===== src/rtl/flags_unit_if.sv =====
// Flags unit bus: ALU flag write, SETC/CLRC, branch and interrupt
// controls in; CCR, flags word, branch result and stack error out.
interface flags_unit_if #(
    parameter int FLAG_W = 16
);
    logic [FLAG_W-1:0] alu_flags;
    logic              flags_wr_en;
    logic [2:0]        flags_wr_mask;
    logic              setc;
    logic              clrc;
    logic              branch_valid;
    logic [1:0]        branch_cond;
    logic              int_save;
    logic              rti_restore;
    logic [2:0]        ccr;
    logic [FLAG_W-1:0] flags_out;
    logic              branch_taken;
    logic              stack_err;

    modport master (
        output alu_flags, flags_wr_en, flags_wr_mask, setc, clrc,
        output branch_valid, branch_cond, int_save, rti_restore,
        input  ccr, flags_out, branch_taken, stack_err
    );

    modport slave (
        input  alu_flags, flags_wr_en, flags_wr_mask, setc, clrc,
        input  branch_valid, branch_cond, int_save, rti_restore,
        output ccr, flags_out, branch_taken, stack_err
    );
endinterface


===== src/rtl/flags_unit.sv =====
// Condition-code register {C,N,Z} with branch resolution and an
// interrupt shadow stack.
// Ports: clk, rst_n (async, active low), bus (flags_unit_if.slave):
//   in  alu_flags, flags_wr_en, flags_wr_mask, setc, clrc,
//       branch_valid, branch_cond, int_save, rti_restore
//   out ccr, flags_out, branch_taken, stack_err (all registered)
// Macro FLAGS_FORWARD_EN: branch tests the same-cycle ALU flags
// when a flag write coincides with the branch.
module flags_unit #(
    parameter int FLAG_W      = 16,
    parameter int STACK_DEPTH = 2
) (
    input  logic         clk,
    input  logic         rst_n,
    flags_unit_if.slave  bus
);
    localparam int PW = $clog2(STACK_DEPTH + 1);
    localparam logic [PW-1:0] FULL = PW'(STACK_DEPTH);

    logic [2:0]    ccr_q;
    logic [2:0]    stack_q [STACK_DEPTH];
    logic [PW-1:0] ptr_q;
    logic          taken_q;
    logic          err_q;

    logic [2:0] s2, s3, s4, src, top, nxt;
    logic       is_jmp, cond_hit, taken;
    logic       empty, full, pop_ok, push_ok, err;
    logic       unused_rsvd;

    assign unused_rsvd = ^bus.alu_flags[FLAG_W-1:3];

    always_comb begin
        s2 = ccr_q;
        if (bus.flags_wr_en) begin
            for (int i = 0; i < 3; i++) begin
                if (bus.flags_wr_mask[i]) s2[i] = bus.alu_flags[i];
            end
        end
        s3 = s2;
        if (bus.setc) s3[2] = 1'b1;
        if (bus.clrc) s3[2] = 1'b0;
    end

`ifdef FLAGS_FORWARD_EN
    assign src = (bus.flags_wr_en && bus.branch_valid) ? s3 : ccr_q;
`else
    assign src = ccr_q;
`endif

    assign is_jmp = (bus.branch_cond == 2'b11);

    always_comb begin
        cond_hit = 1'b0;
        case (bus.branch_cond)
            2'b00:   cond_hit = src[0];
            2'b01:   cond_hit = src[1];
            2'b10:   cond_hit = src[2];
            default: cond_hit = 1'b1;
        endcase
    end

    assign taken = bus.branch_valid & cond_hit;

    // A taken conditional branch consumes the flag it tested.
    always_comb begin
        s4 = s3;
        if (taken && !is_jmp) begin
            case (bus.branch_cond)
                2'b00:   s4[0] = 1'b0;
                2'b01:   s4[1] = 1'b0;
                default: s4[2] = 1'b0;
            endcase
        end
    end

    always_comb begin
        top = '0;
        for (int i = 0; i < STACK_DEPTH; i++) begin
            if (PW'(i) == ptr_q - PW'(1)) top = stack_q[i];
        end
    end

    assign empty   = (ptr_q == '0);
    assign full    = (ptr_q == FULL);
    assign pop_ok  = bus.rti_restore & ~empty;
    // Restore wins over a simultaneous save.
    assign push_ok = bus.int_save & ~bus.rti_restore & ~full;
    assign err     = (bus.int_save & bus.rti_restore)
                   | (bus.int_save & full)
                   | (bus.rti_restore & empty);
    assign nxt     = pop_ok ? top : s4;

    always_ff @(posedge clk or negedge rst_n) begin
        if (!rst_n) begin
            ccr_q   <= '0;
            ptr_q   <= '0;
            taken_q <= 1'b0;
            err_q   <= 1'b0;
            for (int i = 0; i < STACK_DEPTH; i++) stack_q[i] <= '0;
        end else begin
            ccr_q   <= nxt;
            taken_q <= taken;
            err_q   <= err;
            if (pop_ok) begin
                ptr_q <= ptr_q - PW'(1);
            end else if (push_ok) begin
                ptr_q <= ptr_q + PW'(1);
                for (int i = 0; i < STACK_DEPTH; i++) begin
                    if (PW'(i) == ptr_q) stack_q[i] <= ccr_q;
                end
            end
        end
    end

    assign bus.ccr          = ccr_q;
    assign bus.flags_out    = {{(FLAG_W-3){1'b0}}, ccr_q};
    assign bus.branch_taken = taken_q;
    assign bus.stack_err    = err_q;
endmodule


===== src/flat_wrapper.sv =====
// flat-port wrapper written by rule: the top's interface ports become plain ports
module flags_unit_flat 
#(
    parameter int FLAG_W      = 16,
    parameter int STACK_DEPTH = 2
)
  (clk, rst_n, bus_alu_flags, bus_flags_wr_en, bus_flags_wr_mask, bus_setc, bus_clrc, bus_branch_valid, bus_branch_cond, bus_int_save, bus_rti_restore, bus_ccr, bus_flags_out, bus_branch_taken, bus_stack_err);
  flags_unit_if #(.FLAG_W(FLAG_W)) bus_i ();
  input  logic clk;
  input  logic rst_n;
  input wire logic [$bits(bus_i.alu_flags)-1:0] bus_alu_flags;
  input wire logic [$bits(bus_i.flags_wr_en)-1:0] bus_flags_wr_en;
  input wire logic [$bits(bus_i.flags_wr_mask)-1:0] bus_flags_wr_mask;
  input wire logic [$bits(bus_i.setc)-1:0] bus_setc;
  input wire logic [$bits(bus_i.clrc)-1:0] bus_clrc;
  input wire logic [$bits(bus_i.branch_valid)-1:0] bus_branch_valid;
  input wire logic [$bits(bus_i.branch_cond)-1:0] bus_branch_cond;
  input wire logic [$bits(bus_i.int_save)-1:0] bus_int_save;
  input wire logic [$bits(bus_i.rti_restore)-1:0] bus_rti_restore;
  output wire logic [$bits(bus_i.ccr)-1:0] bus_ccr;
  output wire logic [$bits(bus_i.flags_out)-1:0] bus_flags_out;
  output wire logic [$bits(bus_i.branch_taken)-1:0] bus_branch_taken;
  output wire logic [$bits(bus_i.stack_err)-1:0] bus_stack_err;
  assign bus_i.alu_flags = bus_alu_flags;
  assign bus_i.flags_wr_en = bus_flags_wr_en;
  assign bus_i.flags_wr_mask = bus_flags_wr_mask;
  assign bus_i.setc = bus_setc;
  assign bus_i.clrc = bus_clrc;
  assign bus_i.branch_valid = bus_branch_valid;
  assign bus_i.branch_cond = bus_branch_cond;
  assign bus_i.int_save = bus_int_save;
  assign bus_i.rti_restore = bus_rti_restore;
  assign bus_ccr = bus_i.ccr;
  assign bus_flags_out = bus_i.flags_out;
  assign bus_branch_taken = bus_i.branch_taken;
  assign bus_stack_err = bus_i.stack_err;
  flags_unit #(.FLAG_W(FLAG_W), .STACK_DEPTH(STACK_DEPTH)) u_core (.clk(clk), .rst_n(rst_n), .bus(bus_i));
endmodule

===== config.mk =====
export PLATFORM = asap7
export DESIGN_NAME = flags_unit_flat
export DESIGN_NICKNAME = d
export VERILOG_FILES = /design/src/rtl/flags_unit_if.sv /design/src/rtl/flags_unit.sv /design/src/flat_wrapper.sv
export SDC_FILE = /design/constraint.sdc
export NUM_CORES = 1
export LEC_CHECK = 0
export BUFFER_PORTS_ARGS = -buffer_cell BUFx2_ASAP7_75t_R
export CAP_MARGIN = 20
export CORE_UTILIZATION = 46
export CORNER = WC
export CTS_BUF_LIST = BUFx16f_ASAP7_75t_R
export DETAILED_ROUTE_END_ITERATION = 7
export PLACE_DENSITY_LB_ADDON = 0.08
export SYNTH_ARGS = -nofsm -noshare
export SYNTH_HDL_FRONTEND = slang
export SYNTH_SLANG_ARGS = --single-unit

===== constraint.sdc =====
# times in ps, capacitances in fF
create_clock -name clk -period 340 [get_ports clk]
set_input_delay 34 -clock clk [delete_from_list [all_inputs] [get_ports clk]]
set_output_delay 34 -clock clk [all_outputs]
set_load 0.5 [all_outputs]

Word level (Yosys, flattened, before mapping)
Cells that the tools add are included.
- equal/unequal tests: 6
- shift operators: 0
- divide/modulo/power cells: 0
- reduce and logical (&&, ||, !) cells: 9
- add/sub/neg operators: 2
- bitwise operators: 13
- magnitude comparators: 0
- multiplexer cells: 16
- multipliers: 0
- operators by type and width (kind ; number):
    3-bit 2-to-1 mux ; 5
    1-bit 2-to-1 mux ; 8
    1-bit bitwise AND ; 7
    2-bit == test (second input constant) ; 3
    2-bit logical NOT ; 3
    3-bit AND reduction ; 2
    1-bit by 2-bit == test with 1-bit output (first input constant) ; 2
    2-bit 2-to-1 mux ; 2
    1-bit NOT ; 4
    1-bit case mux with 3 select lines ; 1
    2-bit by 1-bit adder with 2-bit output (second input constant) ; 1
    2-bit by 1-bit == test with 1-bit output (second input constant) ; 1
    1-bit bitwise OR ; 2
    2-bit nonzero test ; 1
    2-bit OR reduction ; 1
    2-bit by 1-bit subtractor with 2-bit output (second input constant) ; 1
    1-bit logical AND ; 1
    1-bit logical NOT ; 1
- bits in writable memories: 0
- output and inout port bits: 21
- word-level logic and storage cells: 52
- memories kept: 0
- bits in latches: 0
- bits in registers: 13
- input port bits: 29
- bits in read-only memories: 0

Logic depth before layout (Yosys ltp)
Gate-level depths: netlist of run 1.
- depth in word-level cells: 7
- mapped depth: 5
- gate-level depth less buffers: 4

Worst setup path after synthesis of run 1
No wires, ideal clock.
- path kind: register to register
- from: register u_core.ptr_q[1]
- to: register u_core.stack_q[1] (netlist name)
- path buffers: 0
- setup time: 34.2 ps
- slack: 23.1 ps
- period minus slack after synthesis: 316.9 ps
- stages on the path, launching flop included: 5
- required time: 305.8 ps
- data arrival time: 282.7 ps
- cells stage by stage: DFFASRHQNx1 INVx3 OR4x2 NAND2x1 OA21x2
- longest elaborated chain between the ends: 5
- elaborated cells between the ends (all ways): 9
- classes of those cells: eq/ne: 2; bitwise: 5; reduce/logical: 2
- RTL lines (item ; line ; text):
    start, declared ; flags_unit.sv:22 ; logic [PW-1:0] ptr_q;
    start signal, assigned ; flags_unit.sv:106 ; ptr_q <= ptr_q - PW'(1);
    start signal, assigned ; flags_unit.sv:108 ; ptr_q <= ptr_q + PW'(1);
    2-bit logical NOT ; flags_unit.sv:84 ; assign empty = (ptr_q == '0);
    1-bit NOT ; flags_unit.sv:86 ; assign pop_ok = bus.rti_restore & ~empty;
    1-bit bitwise AND ; flags_unit.sv:86 ;
    1-bit NOT (no source line) ; - ;
    3-bit AND reduction (no source line) (*) ; - ;
    end signal, assigned by index ; flags_unit.sv:110 ; if (PW'(i) == ptr_q) stack_q[i] <= ccr_q;
    end, declared ; flags_unit.sv:21 ; logic [2:0] stack_q [STACK_DEPTH];
Mark *: on every way between the ends. The rest lies on a longest branch, timed or not.
A chain may end at the register's enable or synchronous reset.

Final worst setup path of run 1
- from: register u_core.ptr_q[0]
- to: register u_core.stack_q[0] (netlist name)
The elaborated chain is that of the path after synthesis.

==> results of run 1 <==
## worst max path at each step
stage	from	to	slack [ps]	depth (start not counted)
finish	u_core.ptr_q[0]	u_core.stack_q[0]	22	3
global route	u_core.ptr_q[0]	u_core.stack_q[0]	14	3
CTS	u_core.ptr_q[0]	u_core.stack_q[0]	22	3
detailed placement	u_core.ptr_q[0]	u_core.stack_q[1]	24	3
global placement	u_core.ptr_q[0]	u_core.stack_q[0]	26	3
floorplan	u_core.ptr_q[1]	u_core.stack_q[1]	23	4
## state kept, by name, summed over array words and instances (netlist names)
register,flops
u_core.stack_q,6
u_core.bus.ccr,3
u_core.ptr_q,2
u_core.bus.branch_taken,1
u_core.bus.stack_err,1
## power groups by stage
stage	logic, mW	clock network, mW	registers (mW)
2_1_floorplan	0.0438	0	0.0594
3_3_place_gp	0.0519	0	0.0609
3_5_place_dp	0.0525	0	0.0608
4_1_cts	0.0530	0.0632	0.0605
5_1_grt	0.0557	0.0645	0.0614
6_report	0.0528	0.0629	0.0606
## area by class of cell
cell class	instances	area (sq um)	area share
multi-input combinational	52	5.103	0.3179
sequential	13	4.928	0.3070
timing repair buffer	26	1.895	0.1181
tie	26	1.137	0.07084
tap	36	1.050	0.06540
clock buffer	3	0.9623	0.05995
inverter	20	0.9331	0.05813
clock inverter	1	0.04374	0.002725
## cells by family after synthesis
logic type | synth area share
other | 0.007034
DFF | 0.3962
AOI/OAI and AO/OA | 0.2251
and+or+nand+nor | 0.1852
buffers and inverters | 0.1864
## cells in the final DEF, fill, tap and decap left out, types with 4 or more instances in the layout
cell type	netlist	routed
BUFx2	17	26
INVx1	17	18
TIELOx1	1	13
DFFASRHQNx1	13	13
TIEHIx1	1	13
AO21x1	12	12
NAND2x1	9	9
OA21x2	8	8
OR3x1	4	4
AND3x1	4	4
## through the flow
step / setup slack (ps) / area (sq um)
2_1_floorplan: 23.10 / 13.49
3_3_place_gp: 26.27 / 14.97
3_5_place_dp: 23.86 / 14.97
4_1_cts: 21.91 / 16.05
5_1_grt: 13.93 / 16.05
6_report: 22.23 / 16.05
## per-layer routing
metal  vias to the layer above  global-route usage  part of all wire
M3                          66              0.1081              0.46
M2                         486              0.1217              0.35
M1                         375                   -                 -
M7                           -                   0                 0
M6                           0                   0                 0
M4                          17             0.02213              0.12
M5                           0             0.03853             0.065
==> reports/qor.csv, run 1 <==
stage,metric,value,unit
clocking,numCtsBuffers,3,
setup_path,cp_top_family,flip-flops,
synth,yosys_warnings,1,
clocking,clock_sinks,13,
timing,fin_crit_sh,0.9346,
timing,rsz0062_at_grt,no,
pwr,p_sw,0.04884,mW
flow_run,drv_cap,0,
worst_hold_path,hp-class,input port to async pin,
setup_path,path_class,flip-flop to flip-flop,
pwr,power_density,10980,nW/um^2
synth,synth-main-ff-cell,DFFASRHQNx1,
routing,m2_length,82,microns
routing,wl_m3,106,microns
clocking,max-clock-path-buffers,2,
timing,period_needed,317.8,ps
synth,yosysTopAreaCell,DFFASRHQNx1,
setup_path,r2r_setup_slack,22,ps
clocking,tritoncts,built,
pwr,p_int,0.1273,mW
routing,dr.pass1.iters,2,
placed_design,dpl.hpwl,193.4,microns
routing,drc,0,
setup_path,crit_arrival,335,ps
global_routing,grt_util_all_layers,0.05866,
status,status,"complete, no violations",
setup_path,slowest_delay,126,ps
placed_design,numPortBuffers,23,
clocking,insertion_delay,48,ps
synth,synth_top_cell_area_share,0.3962,
synth,synth_cell_types,21,
clocking,hold_buffers,1,
synth,avgSynthCellArea,0.1184,sq um
cells_and_area,drive_gt1_frac,0.3191,
routing,routedWlPerCell,1.311,microns
cells_and_area,num_antenna_cells,0,
setup_path,r2r-start,u_core.ptr_q[0],
pwr,combPwrFrac,0.300,
global_routing,grt_pass1_wl,393,microns
global_routing,grt_max_degree,14,
die,die_y,7.199,microns
setup_path,path_buf_inv,0,
synth,synth.top_cells.by_area,"DFFASRHQNx1 (40%), BUFx2 (10%), AO21x1 (8.4%)",
die,ios,50,
cells_and_area,instances_no_fill,177,
cells_and_area,final_nets,171,
timing,hold_viol,0,
setup_path,worstRegToRegCells,3,
cells_and_area,fillers,144,
routing,ant_nets,0,
die,die_area,51.83,sq um
setup_path,cp_cell_sequence,"OR4x2, NAND2x1, OA21x2",
routing,vias_per_cell,5.333,
timing,setup_viol,0,
pwr,power,0.1763,mW
clocking,cts_setup_buffers,0,
synth,ys_seq_elements,13,
routing,m4_length,27,microns
clocking,post_cts_resized,0,
clocking,cts-htree-levels,1,
setup_path,cp.required,357,ps
synth,async_reset_ff_frac,1.000,
routing,vias,944,
pwr,swShare,0.2770,
global_routing,grt_pass1_vias,940,
routing,wirelength,232,microns
synth,ys_seq_area_frac,0.3962,
timing,hold_ws,18.69,ps
timing,skew,1.186,ps
clocking,clkTransAtPathRegs,12,ps
die,die_x,7.199,microns
timing,drv_slew,0,
routing,drt_iter0_drc,31,
die,start_util,0.4988,
setup_path,path_max_fanout,9,
setup_path,cp_slowest_cell,DFFASRHQNx1,
setup_path,worstSetupEndpointType,flip-flop,
pwr,clkPwrFrac,0.356,
cells_and_area,post-route-util,0.6439,
global_routing,overflow,0,
setup_path,reg2reg_to,u_core.stack_q[0],
synth,syn_inst,105,
synth,syn_area,12.44,sq um
timing,fin_tns_setup,0,ps
setup_path,startpoint_type,flip-flop,
pwr,ir_drop,5.862,mV
placed_design,gp_congestion,0.5010,
clocking,root_buffer,BUFx16f,
synth,synth_common_cells,"BUFx2 (17), INVx1 (17), DFFASRHQNx1 (13)",
timing,slew_headroom,0.6792,
timing,max_clock_freq,3147,MHz
timing,worst_pin_slew,102.6,ps
die,core.rowCount,18,
pwr,power.share.sequential,0.344,
die,coreArea,24.93,sq um
pwr,cellLeakagePower,145.7,nW
placed_design,place_inst,172,
cells_and_area,syn2layout_area_growth,29.07,%
Power figures use the tool's default switching activity.
==> inputs of run 2 (changes only) <==
Settings changed: CELL_PAD_IN_SITES_DETAIL_PLACEMENT from default to 0, CELL_PAD_IN_SITES_GLOBAL_PLACEMENT from default to 1, CORE_UTILIZATION 46 to 33.
==> reports/qor.csv, run 2 (synthesized netlist as in run 1, its figures left out) <==
stage,metric,value,unit,change
status,status,"complete, no violations",,
routing,drc,0,,unchanged
die,start_util,0.3431,,-0.1557
cells_and_area,seqCellArea,4.928,sq um,unchanged
timing,rsz0062_at_grt,no,,
pwr,cellLeakagePower,146.7,nW,+0.70%
clocking,tritoncts,built,,
cells_and_area,num_antenna_cells,0,,unchanged
setup_path,path_max_fanout,7,,-2
die,coreArea,36.25,sq um,+45%
clocking,cts_setup_buffers,0,,unchanged
timing,worst_pin_slew,91.17,ps,-11.48 ps
clocking,clkTransAtPathRegs,13,ps,about the same
timing,skew,2.081,ps,+0.8945 ps
cells_and_area,regMostFlops,u_core.stack_q,,
die,ios,50,,unchanged
setup_path,worstSetupEndpointType,flip-flop,,
clocking,hold_buffers,1,,unchanged
clocking,post_cts_resized,0,,unchanged
placed_design,place_inst,181,,+5.2%
global_routing,grt_pass1_vias,941,,+0.11%
cells_and_area,final_common_cell,BUFx2,,
timing,slew_headroom,0.7151,,+0.03588
placed_design,gp_congestion,0.4922,,-1.8%
routing,vias_per_cell,5.086,,-4.6%
placed_design,dpl.hpwl,204.9,microns,+5.9%
die,core.rowCount,22,,+4
cells_and_area,largest_reg_flops,6,,unchanged
placed_design,numPortBuffers,23,,unchanged
cells_and_area,syn2layout_area_growth,31.53,%,
pwr,power_density,10810,nW/um^2,-1.6%
routing,ant_nets,0,,unchanged
routing,drt_iter0_drc,12,,-61%
cells_and_area,drive_gt1_frac,0.3239,,+0.004795
clocking,max-clock-path-buffers,2,,unchanged
die,die_y,8.138,microns,+13%
timing,max_clock_freq,3270,MHz,+3.9%
routing,dr.pass1.iters,2,,unchanged
cells_and_area,instances_no_fill,186,,+5.1%
cells_and_area,multiInputGateArea,5.103,sq um,unchanged
cells_and_area,fillers,217,,+51%
timing,hold_ws,18.48,ps,-0.2030 ps
global_routing,grt_use_m4,0.03096,,+0.008829
placed_design,dp_slack,36.03,ps,+12.17 ps
pwr,ir_drop,3.800,mV,-35%
clocking,numCtsBuffers,3,,unchanged
global_routing,grt_util_all_layers,0.04822,,-0.01045
timing,setup_viol,0,,unchanged
setup_path,crit_arrival,321,ps,-13 ps
routing,routedWlPerCell,1.323,microns,+0.90%
timing,period_needed,305.8,ps,-11.95 ps
die,die_area,66.23,sq um,+28%
worst_hold_path,hp-class,input port to async pin,,
cells_and_area,final_nets,172,,+0.58%
flow_run,drv_cap,0,,unchanged
setup_path,cp.required,355,ps,about the same
timing,fin_tns_setup,0,ps,unchanged
clocking,root_buffer,BUFx16f,,
routing,vias,946,,+0.21%
global_routing,grt_most_used_layer,M2,,
global_routing,grt_max_degree,14,,unchanged
global_routing,use_m3,0.08345,,-0.02460
setup_path,startpoint_type,flip-flop,,
clocking,insertion_delay,49,ps,about the same
global_routing,grt_pass1_wl,404,microns,+2.8%
clocking,clock_sinks,13,,unchanged
routing,wirelength,246,microns,+6.0%
global_routing,m2_usage,0.1010,,-0.02077
setup_path,path_class,flip-flop to flip-flop,,
timing,setup_ws,34.18,ps,+11.95 ps
global_routing,overflow,0,,unchanged
timing,fin_crit_sh,0.8995,,-0.03514
cells_and_area,layout_common_cells,"BUFx2 (27), INVx1 (18), TIELOx1 (13), DFFASRHQNx1 (13), TIEHIx1 (13)",,
timing,hold_viol,0,,unchanged
clocking,cts-htree-levels,1,,unchanged
die,die_x,8.138,microns,+13%
timing,drv_slew,0,,unchanged
## run 2: report_power, final
part / switching [mW] / internal, mW
combinational: 0.0233 / 0.0302
sequential: 0.0105 / 0.0495
clock: 0.0153 / 0.0480
total: 0.0490 / 0.128
## run 2: worst paths after layout
path,startpoint,endpoint,slack (ps),cells after the start
setup / recovery,u_core.ptr_q[0],u_core.bus.ccr[2],34,4
hold / removal,rst_n,u_core.stack_q[2],18,2
setup reg to reg,u_core.ptr_q[0],u_core.bus.ccr[2],34,4
hold reg to reg,u_core.stack_q[2],u_core.stack_q[2],108,2
max in group asynchronous,rst_n,u_core.stack_q[5],300,2
min in group clk,bus_rti_restore,u_core.bus.stack_err,29,2
## run 2: worst max-delay path, stage by stage, from the launching register on
cell,delay (ps)
DFFASRHQNx1,110
BUFx2,50
AO21x1,39
AND3x1,39
AO22x1,34
## run 2: layout make-up
type,count,share of cell area
clock buffer,3,0.05882
clock inverter,1,0.002674
inverter,20,0.05704
multi-input combinational,52,0.3119
sequential,13,0.3012
tap,44,0.07843
tie,26,0.06952
timing repair buffer,27,0.1203
## run 2: routing by layer
metal | up-vias | wire (microns) | part of all wire
M3 | 53 | 104 | 0.42
M5 | 0 | 15 | 0.061
M4 | 15 | 30 | 0.12
M6 | 0 | 0 | 0
M7 | - | 0 | 0
M2 | 501 | 96 | 0.39
M1 | 377 | - | -
## run 2: per-stage QoR
step	power, mW	utilization	area (sq um)
after global placement	0.1141	0.4216	15.28
after floorplan	0.1032	-	13.49
after CTS	0.1779	0.4513	16.36
after global routing	0.1832	0.4513	16.36
final	0.1768	0.4513	16.36
after detailed placement	0.1141	0.4216	15.28
